File: src/rtl/disp_scan_ctrl.sv
// Multiplexed 7-segment scan controller: one anode per dwell slot with a
// leading guard gap, hex decode, LZ suppression, blanking, PWM dimming.
module disp_scan_ctrl #(
    parameter int unsigned FREQ_HZ        = 27_000_000,
    parameter int unsigned DIGITS         = 3,
    parameter int unsigned DWELL_US       = 8000,
    parameter int unsigned GUARD_CYC      = 270,
    parameter bit          ACTIVE_LOW_AN  = 1'b0,
    parameter bit          ACTIVE_LOW_SEG = 1'b0
) (
    input  logic                        clk,
    input  logic                        rst_n,
    input  logic                        en,
    input  logic [4*DIGITS-1:0]         digits,
    input  logic [DIGITS-1:0]           dp,
    input  logic [DIGITS-1:0]           blank,
    input  logic                        lz_en,
    input  logic [3:0]                  bright,
    output logic [DIGITS-1:0]           an,
    output logic [6:0]                  seg,
    output logic                        seg_dp,
    output logic [$clog2(DIGITS)-1:0]   digit_idx,
    output logic                        frame_tick
);

    localparam int unsigned DWELL_CYC = FREQ_HZ / 1_000_000 * DWELL_US;
    localparam int unsigned ON_CYC    = DWELL_CYC - GUARD_CYC;
    localparam int unsigned CW        = $clog2(DWELL_CYC);
    localparam int unsigned IW        = $clog2(DIGITS);

    localparam logic [CW-1:0]     GUARD_LAST = CW'(GUARD_CYC - 1);
    localparam logic [CW-1:0]     ON_LAST    = CW'(ON_CYC - 1);
    localparam logic [IW-1:0]     IDX_LAST   = IW'(DIGITS - 1);
    localparam logic [DIGITS-1:0] AN_OFF     = {DIGITS{ACTIVE_LOW_AN}};
    localparam logic [6:0]        SEG_OFF    = {7{ACTIVE_LOW_SEG}};

    typedef enum logic [1:0] {
        IDLE,
        GUARD,
        ON
    } state_t;

    state_t              state_q, state_d;
    logic [CW-1:0]       cnt_q, cnt_d;
    logic [IW-1:0]       idx_q, idx_d;
    logic [3:0]          pwm_q, pwm_d;

    logic [4*DIGITS-1:0] sh_digits_q, sh_digits_d;
    logic [DIGITS-1:0]   sh_dp_q, sh_dp_d;
    logic [DIGITS-1:0]   sh_blank_q, sh_blank_d;
    logic                sh_lz_q, sh_lz_d;
    logic [3:0]          sh_bright_q, sh_bright_d;

    logic [DIGITS-1:0]   an_q, an_d;
    logic [6:0]          seg_q, seg_d;
    logic                seg_dp_q, seg_dp_d;
    logic                tick_q, tick_d;

    logic                load;
    logic [DIGITS-1:0]   supp;
    logic                zero_above;
    logic [3:0]          cur_nib;
    logic                lit;
    logic                pwm_on;

    function automatic logic [6:0] glyph(input logic [3:0] n);
        logic [6:0] g;
        case (n)
            4'h0:    g = 7'b0111111;
            4'h1:    g = 7'b0000110;
            4'h2:    g = 7'b1011011;
            4'h3:    g = 7'b1001111;
            4'h4:    g = 7'b1100110;
            4'h5:    g = 7'b1101101;
            4'h6:    g = 7'b1111101;
            4'h7:    g = 7'b0000111;
            4'h8:    g = 7'b1111111;
            4'h9:    g = 7'b1101111;
            4'hA:    g = 7'b1110111;
            4'hB:    g = 7'b1111100;
            4'hC:    g = 7'b0111001;
            4'hD:    g = 7'b1011110;
            4'hE:    g = 7'b1111001;
            default: g = 7'b1110001;
        endcase
        return g;
    endfunction

    // Slot sequencing; shadows reload on every entry to GUARD of digit 0.
    always_comb begin
        state_d     = state_q;
        cnt_d       = cnt_q;
        idx_d       = idx_q;
        pwm_d       = pwm_q + 4'd1;
        tick_d      = 1'b0;
        load        = 1'b0;

        case (state_q)
            IDLE: begin
                if (en) begin
                    state_d = GUARD;
                    cnt_d   = '0;
                    idx_d   = '0;
                    load    = 1'b1;
                end
            end
            GUARD: begin
                if (cnt_q == GUARD_LAST) begin
                    state_d = ON;
                    cnt_d   = '0;
                end else begin
                    cnt_d = cnt_q + 1'b1;
                end
            end
            ON: begin
                if (cnt_q == ON_LAST) begin
                    state_d = GUARD;
                    cnt_d   = '0;
                    if (idx_q == IDX_LAST) begin
                        idx_d  = '0;
                        load   = 1'b1;
                        tick_d = 1'b1;
                    end else begin
                        idx_d = idx_q + 1'b1;
                    end
                end else begin
                    cnt_d = cnt_q + 1'b1;
                end
            end
            default: state_d = IDLE;
        endcase

        if (!en) begin
            state_d = IDLE;
            cnt_d   = '0;
            idx_d   = '0;
            tick_d  = 1'b0;
            load    = 1'b0;
        end

        sh_digits_d = load ? digits : sh_digits_q;
        sh_dp_d     = load ? dp     : sh_dp_q;
        sh_blank_d  = load ? blank  : sh_blank_q;
        sh_lz_d     = load ? lz_en  : sh_lz_q;
        sh_bright_d = load ? bright : sh_bright_q;
    end

    // Drives are computed from next-state values so every output register
    // lines up with the state it belongs to on the same edge.
    always_comb begin
        supp       = '0;
        zero_above = 1'b1;
        for (int unsigned k = 0; k < DIGITS; k++) begin
            int unsigned j;
            j          = DIGITS - 1 - k;
            zero_above = zero_above & (sh_digits_d[4*j +: 4] == 4'h0);
            supp[j]    = sh_lz_d & (j != 0) & zero_above;
        end

        cur_nib  = sh_digits_d[{idx_d, 2'b00} +: 4];
        lit      = (state_d == ON) && !sh_blank_d[idx_d] && !supp[idx_d];
        pwm_on   = (pwm_d <= sh_bright_d);

        an_d     = lit ? (DIGITS'(1) << idx_d) : '0;
        seg_d    = (lit && pwm_on) ? glyph(cur_nib) : '0;
        seg_dp_d = lit && pwm_on && sh_dp_d[idx_d];
    end

    always_ff @(posedge clk or negedge rst_n) begin
        if (!rst_n) begin
            state_q     <= IDLE;
            cnt_q       <= '0;
            idx_q       <= '0;
            pwm_q       <= '0;
            sh_digits_q <= '0;
            sh_dp_q     <= '0;
            sh_blank_q  <= '0;
            sh_lz_q     <= 1'b0;
            sh_bright_q <= '0;
            an_q        <= AN_OFF;
            seg_q       <= SEG_OFF;
            seg_dp_q    <= ACTIVE_LOW_SEG;
            tick_q      <= 1'b0;
        end else begin
            state_q     <= state_d;
            cnt_q       <= cnt_d;
            idx_q       <= idx_d;
            pwm_q       <= pwm_d;
            sh_digits_q <= sh_digits_d;
            sh_dp_q     <= sh_dp_d;
            sh_blank_q  <= sh_blank_d;
            sh_lz_q     <= sh_lz_d;
            sh_bright_q <= sh_bright_d;
            an_q        <= an_d ^ AN_OFF;
            seg_q       <= seg_d ^ SEG_OFF;
            seg_dp_q    <= seg_dp_d ^ ACTIVE_LOW_SEG;
            tick_q      <= tick_d;
        end
    end

    assign an         = an_q;
    assign seg        = seg_q;
    assign seg_dp     = seg_dp_q;
    assign digit_idx  = idx_q;
    assign frame_tick = tick_q;

endmodule

File: config.mk
export PLATFORM = asap7
export DESIGN_NAME = disp_scan_ctrl
export DESIGN_NICKNAME = d
export VERILOG_FILES = /design/src/rtl/disp_scan_ctrl.sv
export SDC_FILE = /design/constraint.sdc
export NUM_CORES = 1
export LEC_CHECK = 0
export ABC_AREA = 1
export BUFFER_PORTS_ARGS = -buffer_cell BUFx2_ASAP7_75t_R
export CAP_MARGIN = 20
export CORE_ASPECT_RATIO = 1.75
export CORE_MARGIN = 1.5
export CORE_UTILIZATION = 35
export CORNER = WC
export DETAILED_ROUTE_END_ITERATION = 7
export PLACE_DENSITY_LB_ADDON = 0.05
export SYNTH_ARGS = -nofsm -noshare
export SYNTH_HDL_FRONTEND = slang
export SYNTH_SLANG_ARGS = --single-unit
File: constraint.sdc
# times in ps, capacitances in fF
create_clock -name clk -period 670 [get_ports clk]
set_input_delay 167.5 -clock clk [delete_from_list [all_inputs] [get_ports clk]]
set_output_delay 167.5 -clock clk [all_outputs]
set_load 3 [all_outputs]
File: asap7_excerpts/config.mk
# Some lines of asap7/config.mk
# The design's config.mk overrides what is set with ?=.
export DONT_USE_CELLS          = *x1p*_ASAP7* *xp*_ASAP7*
export DONT_USE_CELLS          += SDF* ICG*
export IO_PLACER_H             ?= M4
export IO_PLACER_V             ?= M5
export MIN_ROUTING_LAYER       ?= M2
export MIN_CLK_ROUTING_LAYER   ?= M4
export MAX_ROUTING_LAYER       ?= M7
File: asap7_excerpts/tech.lef
# Some lines of asap7/lef/asap7_tech_1x_201209.lef
LAYER M1
  TYPE ROUTING ;
  DIRECTION VERTICAL ;
  PITCH 0.036 ;
  WIDTH 0.018 ;
END M1
LAYER M2
  TYPE ROUTING ;
  DIRECTION HORIZONTAL ;
  WIDTH 0.018 ;
  PITCH 0.045 0.036 ;
END M2
LAYER M3
  TYPE ROUTING ;
  DIRECTION VERTICAL ;
  PITCH 0.036 ;
  WIDTH 0.018 ;
END M3
LAYER M4
  TYPE ROUTING ;
  DIRECTION HORIZONTAL ;
  PITCH 0.048 ;
  WIDTH 0.024 ;
END M4
LAYER M5
  TYPE ROUTING ;
  DIRECTION VERTICAL ;
  PITCH 0.048 ;
  WIDTH 0.024 ;
END M5
LAYER M6
  TYPE ROUTING ;
  DIRECTION HORIZONTAL ;
  PITCH 0.064 ;
  WIDTH 0.032 ;
END M6
LAYER M7
  TYPE ROUTING ;
  DIRECTION VERTICAL ;
  PITCH 0.064 ;
  WIDTH 0.032 ;
  TYPE ROUTING ;
  DIRECTION VERTICAL ;
END M7
# Some lines of asap7/lef/asap7sc7p5t_28_R_1x_220121a.lef
SITE asap7sc7p5t
  CLASS CORE ;
  SIZE 0.054 BY 0.270 ;
END asap7sc7p5t
File: asap7_excerpts/setRC.tcl
# Some lines of asap7/setRC.tcl
# kohm/um and fF/um, for estimates until the routed wires are extracted.
set_layer_rc -layer M2 -resistance 4.62311E-02 -capacitance 1.84542E-01
set_layer_rc -layer M3 -resistance 3.63251E-02 -capacitance 1.53955E-01
set_layer_rc -layer M4 -resistance 2.03083E-02 -capacitance 1.89434E-01
set_layer_rc -layer M5 -resistance 1.93005E-02 -capacitance 1.71593E-01
set_layer_rc -layer M6 -resistance 1.18619E-02 -capacitance 1.76146E-01
set_layer_rc -layer M7 -resistance 1.25311E-02 -capacitance 1.47030E-01
set_wire_rc -signal -resistance 3.23151E-02 -capacitance 1.73323E-01
set_wire_rc -clock -resistance 5.13971E-02 -capacitance 1.44549E-01
File: asap7_excerpts/cells.lib
/* Parts of the Liberty data used for synthesis and timing (excerpt, values as in the source).
   Cells: for some kinds of gate, the type with the most total area after synthesis of the first
   run. Some cells of the worst setup path after layout of the first run are included. Delay tables
   are given for some arcs of that path. All files have the units and conditions of the first.
   Everything else is left out. */
/* asap7/lib/NLDM/asap7sc7p5t_AO_RVT_SS_nldm_211120.lib.gz */
library (asap7sc7p5t_AO_RVT_SS_nldm_211120) {
  delay_model : table_lookup;
  capacitive_load_unit (1,ff);
  leakage_power_unit : "1pW";
  time_unit : "1ps";
  voltage_unit : "1V";
  nom_temperature : 100;
  nom_voltage : 0.63;
  operating_conditions (PVT_0P63V_100C) {
    process : 1;
    temperature : 100;
    voltage : 0.63;
  }
  lu_table_template (delay_template_7x7_x1) {
    variable_1 : input_net_transition;
    variable_2 : total_output_net_capacitance;
  }
  cell (AOI21x1_ASAP7_75t_R) {
    area : 0.11664;
    pin (Y) {
      direction : output;
      function : "(!A1 * !B) + (!A2 * !B)";
      max_capacitance : 23.04;
      timing () {
        related_pin : "A2";
        timing_sense : negative_unate;
        timing_type : combinational;
        cell_rise (delay_template_7x7_x1) {
          index_1 ("5, 10, 20, 40, 80, 160, 320");
          index_2 ("0.36, 0.72, 1.44, 2.88, 5.76, 11.52, 23.04");
          values ( \
            "12.5109, 14.838, 19.4455, 28.5967, 46.8341, 83.2848, 156.095", \
            "13.9075, 16.2542, 20.8773, 30.0598, 48.3105, 84.7338, 157.555", \
            "16.424, 18.8221, 23.4439, 32.6812, 50.951, 87.3792, 160.26", \
            "19.9613, 22.8421, 28.1972, 37.7186, 55.9967, 92.5412, 165.263", \
            "24.6821, 28.2825, 34.9589, 46.445, 66.3129, 102.806, 175.137", \
            "30.551, 35.4307, 43.721, 58.2718, 82.5245, 122.307, 196.061", \
            "38.846, 44.9548, 55.9164, 74.4732, 104.993, 154.73, 236.706" \
          );
        }
      }
    }
    pin (A1) {
      direction : input;
      capacitance : 1.02945;
      rise_capacitance : 1.02081;
      fall_capacitance : 1.02945;
    }
    pin (A2) {
      direction : input;
      capacitance : 0.885352;
      rise_capacitance : 0.885352;
      fall_capacitance : 0.883103;
    }
    pin (B) {
      direction : input;
      capacitance : 1.06635;
      rise_capacitance : 1.06635;
      fall_capacitance : 1.06424;
    }
  }
}
/* asap7/lib/NLDM/asap7sc7p5t_INVBUF_RVT_SS_nldm_220122.lib.gz */
library (asap7sc7p5t_INVBUF_RVT_SS_nldm_211120) {
  lu_table_template (delay_template_7x7_x1) {
    variable_1 : input_net_transition;
    variable_2 : total_output_net_capacitance;
  }
  cell (INVx1_ASAP7_75t_R) {
    area : 0.04374;
    pin (Y) {
      direction : output;
      function : "!A";
      max_capacitance : 46.08;
      timing () {
        related_pin : "A";
        timing_sense : negative_unate;
        timing_type : combinational;
        cell_fall (delay_template_7x7_x1) {
          index_1 ("5, 10, 20, 40, 80, 160, 320");
          index_2 ("0.72, 1.44, 2.88, 5.76, 11.52, 23.04, 46.08");
          values ( \
            "8.10077, 11.6397, 18.61, 32.5206, 60.4052, 116.053, 227.272", \
            "10.0385, 13.475, 20.5114, 34.4091, 62.2385, 117.783, 229.035", \
            "13.3213, 17.2632, 24.2587, 38.2193, 66.037, 121.527, 232.688", \
            "17.9629, 23.5335, 31.9242, 45.8725, 73.6283, 129.002, 240.03", \
            "24.2246, 32.2549, 44.0278, 61.344, 89.3587, 144.255, 254.776", \
            "32.7812, 43.8698, 60.0924, 84.6722, 119.795, 176.055, 286.655", \
            "43.8774, 59.4999, 82.2933, 116.631, 166.354, 236.966, 349.355" \
          );
        }
      }
    }
    pin (A) {
      direction : input;
      capacitance : 0.578766;
      rise_capacitance : 0.578766;
      fall_capacitance : 0.578112;
    }
  }
}
/* asap7/lib/NLDM/asap7sc7p5t_SEQ_RVT_SS_nldm_220123.lib */
library (asap7sc7p5t_SEQ_RVT_SS_nldm_220123) {
  cell (DFFASRHQNx1_ASAP7_75t_R) {
    area : 0.37908;
    leakage_power () {
      value : 4004.39;
    }
    pin (QN) {
      direction : output;
      function : "IQN";
      max_capacitance : 46.08;
    }
    pin (CLK) {
      direction : input;
      capacitance : 0.433982;
      rise_capacitance : 0.433982;
      fall_capacitance : 0.433396;
    }
    pin (D) {
      direction : input;
      capacitance : 0.527811;
      rise_capacitance : 0.527811;
      fall_capacitance : 0.521693;
    }
    pin (RESETN) {
      direction : input;
      capacitance : 0.704025;
      rise_capacitance : 0.704025;
      fall_capacitance : 0.701066;
    }
    pin (SETN) {
      direction : input;
      capacitance : 1.02641;
      rise_capacitance : 1.02641;
      fall_capacitance : 1.0259;
    }
    ff (IQN,IQNN) {
      clear : "!SETN";
      clocked_on : "CLK";
      next_state : "!D";
      preset : "!RESETN";
    }
  }
}
/* asap7/lib/NLDM/asap7sc7p5t_SIMPLE_RVT_SS_nldm_211120.lib.gz */
library (asap7sc7p5t_SIMPLE_RVT_SS_nldm_211120) {
  cell (NAND2x1_ASAP7_75t_R) {
    area : 0.08748;
    leakage_power () {
      value : 1019.9;
    }
    pin (Y) {
      direction : output;
      function : "(!A) + (!B)";
      max_capacitance : 46.08;
    }
    pin (A) {
      direction : input;
      capacitance : 0.924899;
      rise_capacitance : 0.924899;
      fall_capacitance : 0.89242;
    }
    pin (B) {
      direction : input;
      capacitance : 0.924444;
      rise_capacitance : 0.924352;
      fall_capacitance : 0.924444;
    }
  }
  cell (NOR2x1_ASAP7_75t_R) {
    area : 0.08748;
    leakage_power () {
      value : 1352.53;
    }
    pin (Y) {
      direction : output;
      function : "(!A * !B)";
      max_capacitance : 46.08;
    }
    pin (A) {
      direction : input;
      capacitance : 0.940205;
      rise_capacitance : 0.913092;
      fall_capacitance : 0.940205;
    }
    pin (B) {
      direction : input;
      capacitance : 0.955654;
      rise_capacitance : 0.955654;
      fall_capacitance : 0.953931;
    }
  }
}
======== Use of the excerpt's cells after synthesis of the first run ========
instances and area
  library cell                   number  area (µm²)
  DFFASRHQNx1                    61      23.124
  NOR2x1                         56      4.899
  NAND2x1                        43      3.762
  INVx1                          62      2.712
  AOI21x1                        23      2.683
  types not in the excerpt (30)  195     22.205
  all cells                      440     59.384

======== Slew, load and delay along the final worst setup path of the first run ========
Loads are pin plus wire capacitance. Wire resistance can move a delay away from a plain table lookup.
launch
  kind .................................... flip-flop to flip-flop
  launch clock arrival .................... 90.4 ps
arcs
  library cell  timing arc  edges         input wire delay (ps)  slew at the input (ps)  load (fF)  arc delay (ps)  arrival at the output (ps)
  DFFASRHQNx1   CLK -> QN   rise -> rise  0.0                    32.3                    3.38       110.6           200.9
  NOR2x2        A -> Y      rise -> fall  0.4                    70.2                    6.94       48.8            250.2
  INVx1         A -> Y      fall -> rise  0.6                    54.2                    1.29       28.4            279.2
  NOR3x1        A -> Y      rise -> fall  0.1                    33.3                    1.26       24.3            303.6
  NAND3x1       B -> Y      fall -> rise  0.1                    33.9                    2.02       36.6            340.3
  INVx1         A -> Y      rise -> fall  0.1                    49.0                    2.29       30.8            371.1
  NAND2x1       B -> Y      fall -> rise  0.3                    34.8                    1.74       29.5            400.9
  INVx1         A -> Y      rise -> fall  0.1                    35.3                    2.10       25.6            426.7
  OAI21x1       A1 -> Y     fall -> rise  0.2                    29.5                    2.15       31.7            458.5
  NOR2x2        B -> Y      rise -> fall  0.2                    45.8                    5.41       34.2            492.9
  OAI21x1       B -> Y      fall -> rise  1.4                    50.5                    5.06       38.4            532.7
  NAND2x2       B -> Y      rise -> fall  0.7                    85.5                    1.94       25.7            559.0
  NOR2x2        B -> Y      fall -> rise  0.1                    29.7                    5.77       33.7            592.8
  NOR2x2        A -> Y      rise -> fall  0.2                    50.9                    5.67       39.0            632.0
  NOR2x1        B -> Y      fall -> rise  0.4                    44.3                    2.00       31.6            663.9
  OAI21x1       A2 -> Y     rise -> fall  0.2                    42.0                    1.02       20.8            684.8
  AOI21x1       A2 -> Y     fall -> rise  0.1                    24.8                    0.67       19.4            704.4
end of the path
  data arrival time ....................... 704.4 ps
  required time ........................... 728.2 ps
  path slack .............................. 23.8 ps

==> metrics.md, run 1 <==
| Metric | Value |
|---|---|
| Sequential share of power | `36.5%` |
| CP Max Fanout | `7` |
| Routed vias/inst | `5.709` |
| Comb pwr share | `26.1%` |
| Final count of hold timing violations | `0` |
| Core Area | `167.2 sq um` |
| Later-pin clock latency in the skew report | `92 ps` |
| CTS Root Cell | `BUFx4` |
| CP Class | `register to register` |
| Max-slew headroom | `33.14%` |
| GR Overflow Total | `0` |
| Mean area per synthesized cell | `0.1350 sq um` |
| HP Class | `register to register` |
| ANT cells | `0` |
| Max incr delay on CP | `111 ps` |
| Synth top area share | `38.94%` |
| Post-synthesis sequential area ratio | `38.94%` |
| Switching part of the total | `35.41%` |
| Main synth FF type | `DFFASRHQNx1` |
| Fraction of the cycle the final worst path needs | `96.45%` |
| CP most frequent cell | `NOR2x2` |
| WP data arrival | `704 ps` |
| Cells after Synth | `440` |
| Total wire length | `1.276 mm` |
| Top cell type by total area after synthesis | `DFFASRHQNx1` |
| Initial Util | `35.52%` |
| LEAKAGE | `0.7134 uW` |
| Number of library cell types mapped by synthesis | `35` |
| Fraction of layout cells with a size suffix above 1 | `27.15%` |
| VDD IR max | `0.001065 V` |
| Die H | `20.23 microns` |
| Clock sink count | `61` |
| First-pass GRT wire length | `2.045 mm` |
| Internal power | `114.0 uW` |
| Crit-path slowest cell | `DFFASRHQNx1` |
| PnR worst setup slack | `23.77 ps` |
| Worst path cell trace | `NOR2x2 -> INVx1 -> NOR3x1 -> NAND3x1 -> INVx1 -> NAND2x1 -> INVx1 -> OAI21x1 -> NOR2x2 -> OAI21x1 -> NAND2x2 -> NOR2x2 -> NOR2x2 -> NOR2x1 -> OAI21x1 -> AOI21x1` |
| Gpl congestion | `0.5299` |
| Final #Nets | `604` |
| I/O Pins | `40` |
| Clk_skew | `7.085 ps` |
| Crit. End Element | `register` |
| Cts-stage hold buffer count | `0` |
| Flops & latches, synth | `61` |
| Mapped cell area | `59.38 sq um` |
| Buffers on Ports | `39` |
| Top post-synthesis cells by area | `DFFASRHQNx1 (39%), NOR2x1 (8.2%), NAND2x1 (6.3%), OAI21x1 (6.1%), INVx1 (4.6%)` |
| DP HPWL | `1.066 mm` |
| Crit start category | `register` |
| Status | `complete, no violations` |
| # DRC | `0` |
| Worst hold slack | `81.52 ps` |
| Power density over the cells | `2454 nW/um^2` |
| Number of global-route vias before repair | `4,128` |
| Synth warn | `1` |
| Detail Route Antenna Nets | `0` |
| DR iter-0 viols | `36` |
| Wire per inst | `1.802 microns` |
| Setup-failing EPs final | `0` |
| Max frequency | `1547 MHz` |
| Clock transition at path regs | `33 ps` |
| Post-place setup slack | `11.51 ps` |
| Crit path time final | `646.2 ps` |
| CTS Buf Count | `9` |
| Die area | `259.9 sq um` |
| FFs w/ async S/R, synth | `100.0%` |
| Number of max-cap violations | `0` |
| Critical path required time | `728 ps` |
| Worst-Margin Slew | `213.9 ps` |
| GRT Overall Usage | `6.271%` |
| P_sw | `62.88 uW` |
| P&R area growth vs syn | `21.88%` |
| Fin. max-slew vios | `0` |
| CTS tree | `built` |
| Design Power | `177.6 uW` |
| H-tree levels | `3` |
| DR vias | `4,042` |
| Largest net degree at the start of global routing | `42` |
| Clock Path Buffers | `2` |
| DRT Pass-1 Iters | `2` |
| Die width | `12.85 microns` |
| Clock power share | `37.4%` |
| Row cnt | `63` |
## cells in the mapped netlist (4+ instances only)
library cell / number
AND2x2: 18
AND3x1: 25
AND4x1: 4
AO21x1: 26
AOI21x1: 23
BUFx2: 9
DFFASRHQNx1: 61
INVx1: 62
INVx2: 6
NAND2x1: 43
NAND2x2: 8
NAND3x1: 8
NOR2x1: 56
NOR2x2: 12
NOR3x1: 4
OAI21x1: 31
OR3x1: 6
XOR2x2: 6
## power groups by stage
stage          Sequential (uW)  Clock [uW]  Combinational, uW
2_1_floorplan             65.8           0               38.8
3_3_place_gp              66.3           0               45.4
3_5_place_dp              66.3           0               45.6
4_1_cts                   64.9        67.9               45.7
5_1_grt                   65.1        70.6               49.3
6_report                  64.8        66.3               46.4
## layer usage
| layer | share of wire, % | track usage, % | wire, microns |
|---|---|---|---|
| M2 | 30 | 10.57 | 381 |
| M3 | 63 | 16.04 | 802 |
| M4 | 4.1 | 1.227 | 52 |
| M5 | 3.1 | 1.839 | 39 |
| M6 | 0 | 0 | 0 |
| M7 | 0 | 0 | 0 |
## sequential cells by signal (all words and copies together) (netlist names), 2 cells and up
signal       cells
cnt_q           18
sh_digits_q     12
seg              7
pwm_q            4
sh_bright_q      4
an               3
sh_blank_q       3
sh_dp_q          3
digit_idx        2
state_q          2
## worst max-delay path, delay by kind of cell, from the launching register on
kind	cells	cell delay [ps]
and+or+nand+nor	9	303
DFF	1	111
AOI/OAI and AO/OA	4	110
buffers and inverters	3	85
## per-stage QoR
step | setup TNS, ps | instance area (sq um) | std cells | util, %
6_report | 0 | 72.38 | 708 | 43.29
5_1_grt | -0.2105 | 72.38 | 708 | 43.29
4_1_cts | 0 | 71.24 | 695 | 42.61
3_5_place_dp | 0 | 69.49 | 680 | 41.57
3_3_place_gp | 0 | 69.49 | 680 | 41.57
2_1_floorplan | 0 | 62.01 | 500 | -
## cell type report
| class | count | area (sq um) |
|---|---|---|
| Multi-Input combinational cell | 293 | 31.59 |
| Tap cell | 126 | 3.674 |
| Timing Repair Buffer | 81 | 6.269 |
| Inverter | 71 | 3.295 |
| Fill cell | 911 | 94.80 |
| Clock buffer | 13 | 1.575 |
| Clock inverter | 2 | 0.1750 |
| Tie cell | 61 | 2.668 |
| Sequential cell | 61 | 23.12 |
## what timing repair did
item | CTS | global route
setup buffers | 0 | 13
resized for setup | 0 | 2
endpoints found under the setup margin | 0 | 8
## logic make-up (layout without fill, tap and decap cells)
kind of cell | count (synthesis) | count (layout) | share of synthesized area (%)
AO/OA/AOI/OAI | 91 | 91 | 17.11
other | 1 | 61 | 0.07366
AND/OR/NAND/NOR | 196 | 196 | 34.37
XOR/XNOR | 6 | 6 | 1.620
flip-flops | 61 | 61 | 38.94
buffers and inverters | 85 | 167 | 7.881
## cell usage in the layout, fill, tap and decap left out, types with 4 or more instances in the layout
master / n
AND2x2: 18
AND3x1: 25
AND4x1: 4
AO21x1: 26
AOI21x1: 23
BUFx2: 73
BUFx3: 5
BUFx4: 9
BUFx6f: 4
DFFASRHQNx1: 61
INVx1: 62
INVx2: 6
NAND2x1: 43
NAND2x2: 8
NAND3x1: 8
NOR2x1: 55
NOR2x2: 13
NOR3x1: 4
OAI21x1: 31
OR3x1: 6
TIEHIx1: 61
XOR2x2: 6
## worst paths after layout
path | start | to | slack [ps] | cells past startpoint
hold reg to reg | sh_blank_q[2] | sh_blank_q[2] | 82 | 1
min in group asynchronous | rst_n | sh_digits_q[3] | 95 | 1
max in group asynchronous | rst_n | sh_blank_q[0] | 431 | 2
setup reg to reg | cnt_q[4] | seg[0] | 24 | 16
hold / removal | sh_blank_q[2] | sh_blank_q[2] | 82 | 1
setup / recovery | cnt_q[4] | seg[0] | 24 | 16
Power figures use the tool's default switching activity.
==> run 2: changes to the inputs <==
==> constraint.sdc (replaced) <==
# times in ps, capacitances in fF
create_clock -name clk -period 670 [get_ports clk]
set_input_delay 0 -clock clk [delete_from_list [all_inputs] [get_ports clk]]
set_output_delay 0 -clock clk [all_outputs]
set_load 3 [all_outputs]
==> run 2 against run 1 <==
Effect of this change: die area unchanged; flip-flop and latch count unchanged; count of clock-buffer cells in the layout is 1 lower; sequential power is essentially flat; largest cell class unchanged.
==> metrics.md, run 2 (same netlist as run 1, synthesis figures left out) <==
| Metric | Value |
|---|---|
| HP Class | `primary input to register` |
| Row cnt | `63` |
| Worst r2r path cells | `15` |
| Clock Path Buffers | `2` |
| Max-slew headroom | `50.63%` |
| Max incr delay on CP | `117 ps` |
| DR iter-0 viols | `52` |
| Routed vias/inst | `5.617` |
| # DRC | `0` |
| Worst path cell trace | `NAND2x2 -> NOR2x1 -> NAND2x2 -> NOR3x1 -> AOI21x1 -> NOR2x2 -> BUFx2 -> NOR2x1 -> OAI21x1 -> BUFx3 -> NAND3x2 -> NOR2x2 -> NAND3x1 -> OAI21x1 -> NOR2x1` |
| Placed instance count | `682` |
| WHS Path Cells | `5` |
| Fin Setup TNS | `0 ps` |
| Core Area | `167.2 sq um` |
| LEAKAGE | `0.7940 uW` |
| Filler Cell Count | `938` |
| Most common cell after layout, fill and taps aside | `BUFx2` |
| Most frequent cells in the layout | `BUFx2 (136), INVx1 (62), DFFASRHQNx1 (61), TIEHIx1 (61), NOR2x1 (54)` |
| H-tree levels | `3` |
| Biggest register | `cnt_q` |
| GRT Overall Usage | `6.426%` |
| Clock transition at path regs | `35 ps` |
| Status | `complete, no violations` |
| Fraction of layout cells with a size suffix above 1 | `34.82%` |
| CP most frequent cell | `NOR2x1` |
| Number of global-route vias before repair | `4,306` |
| Gpl congestion | `0.5410` |
| WP data arrival | `711 ps` |
| Power density over the cells | `2399 nW/um^2` |
| VDD IR max | `0.001297 V` |
| First-pass GRT wire length | `2.089 mm` |
| Die width | `12.85 microns` |
| Detail Route Antenna Nets | `0` |
| PnR worst setup slack | `22.67 ps` |
| Crit. End Element | `register` |
| Fraction of the cycle the final worst path needs | `96.62%` |
| Die area | `259.9 sq um` |
| Crit start category | `register` |
| Wire per inst | `1.699 microns` |
| CTS Root Cell | `BUFx4` |
| Number of max-cap violations | `0` |
| I/O Pins | `40` |
| ANT cells | `0` |
| GR Overflow Total | `0` |
| Max frequency | `1545 MHz` |
| Final count of hold timing violations | `0` |
| DRT Pass-1 Iters | `2` |
| Max reg flops | `18` |
| P&R area growth vs syn | `30.37%` |
| Crit-path slowest cell | `DFFASRHQNx1` |
| Worst-Margin Slew | `158.0 ps` |
| CP Class | `register to register` |
| Critical path required time | `734 ps` |
| Clk_skew | `6.858 ps` |
| CTS Buf Count | `9` |
| Die H | `20.23 microns` |
| Crit path time final | `647.3 ps` |
| CTS tree | `built` |
| Setup-failing EPs final | `0` |
| Post-Layout Cell Count | `775` |
| Final #Nets | `670` |
| DP HPWL | `1.057 mm` |
| Buffers on Ports | `39` |
| Initial Util | `35.52%` |
| DR vias | `4,353` |
| Total wire length | `1.317 mm` |
| Later-pin clock latency in the skew report | `92 ps` |
| CP Max Fanout | `8` |
| Design Area, Final | `77.42 sq um` |
| Largest net degree at the start of global routing | `40` |
| Post-place setup slack | `5.478 ps` |
| Final Util | `46.31%` |
| Dpl cell area | `69.60 sq um` |
| Clock sink count | `61` |
| Fin. max-slew vios | `0` |
## run 2: critical path, delay by kind of cell (launching register included)
| family | cells | cell delay (ps) |
|---|---|---|
| buf+inv | 2 | 84 |
| compound gates | 3 | 88 |
| flops | 1 | 117 |
| simple gates | 10 | 325 |
## run 2: timing repair
action | 4_1_cts | 5_1_grt
setup buffers | 0 | 18
hold buffers | 58 | 1
endpoints found under the hold margin | 66 | 1
setup endpoints to repair | 0 | 8
## run 2: metrics by stage
step           hold WS (ps)  total power (uW)
2_1_floorplan        -28.25             104.6
6_report              1.570             185.7
3_5_place_dp          39.69             111.7
5_1_grt               4.008             193.5
3_3_place_gp          38.51             111.7
4_1_cts              0.1359             186.3
## run 2: routing by layer
| layer | GRT usage (%) | up-vias | wire length, microns |
|---|---|---|---|
| M1 | - | 1754 | - |
| M5 | 2.805 | 0 | 62 |
| M4 | 1.181 | 43 | 44 |
| M7 | 0 | - | 0 |
| M2 | 10.79 | 2452 | 400 |
| M3 | 15.84 | 104 | 809 |
| M6 | 0 | 0 | 0 |
## run 2: power by group
group          switching, uW  internal [uW]
Combinational           30.4           21.1
Sequential              2.58           61.9
Clock                   34.2           34.8
Total                   67.1            118
## run 2: cell type report
type                    instances  area [sq um]  share of cell area [%]
clock buffers                  12         1.502                   1.940
clock inverters                 4        0.3353                  0.4331
inverters                      71         3.295                   4.256
multi-input cells             293         31.65                   40.89
flip-flops and latches         61         23.12                   29.87
well taps                     126         3.674                   4.746
tie cells                      61         2.668                   3.446
repair buffers                147         11.17                   14.43
## run 2: path summary, 6_finish.rpt
path / startpoint / endpoint / slack, ps
max reg2reg: cnt_q[6] / seg[5] / 23
min in group asynchronous: rst_n / sh_digits_q[4] / 19
min reg2reg: pwm_q[0] / pwm_q[0] / 90
max: cnt_q[6] / seg[5] / 23
min: digits[9] / sh_digits_q[9] / 2
max in group asynchronous: rst_n / cnt_q[9] / 597
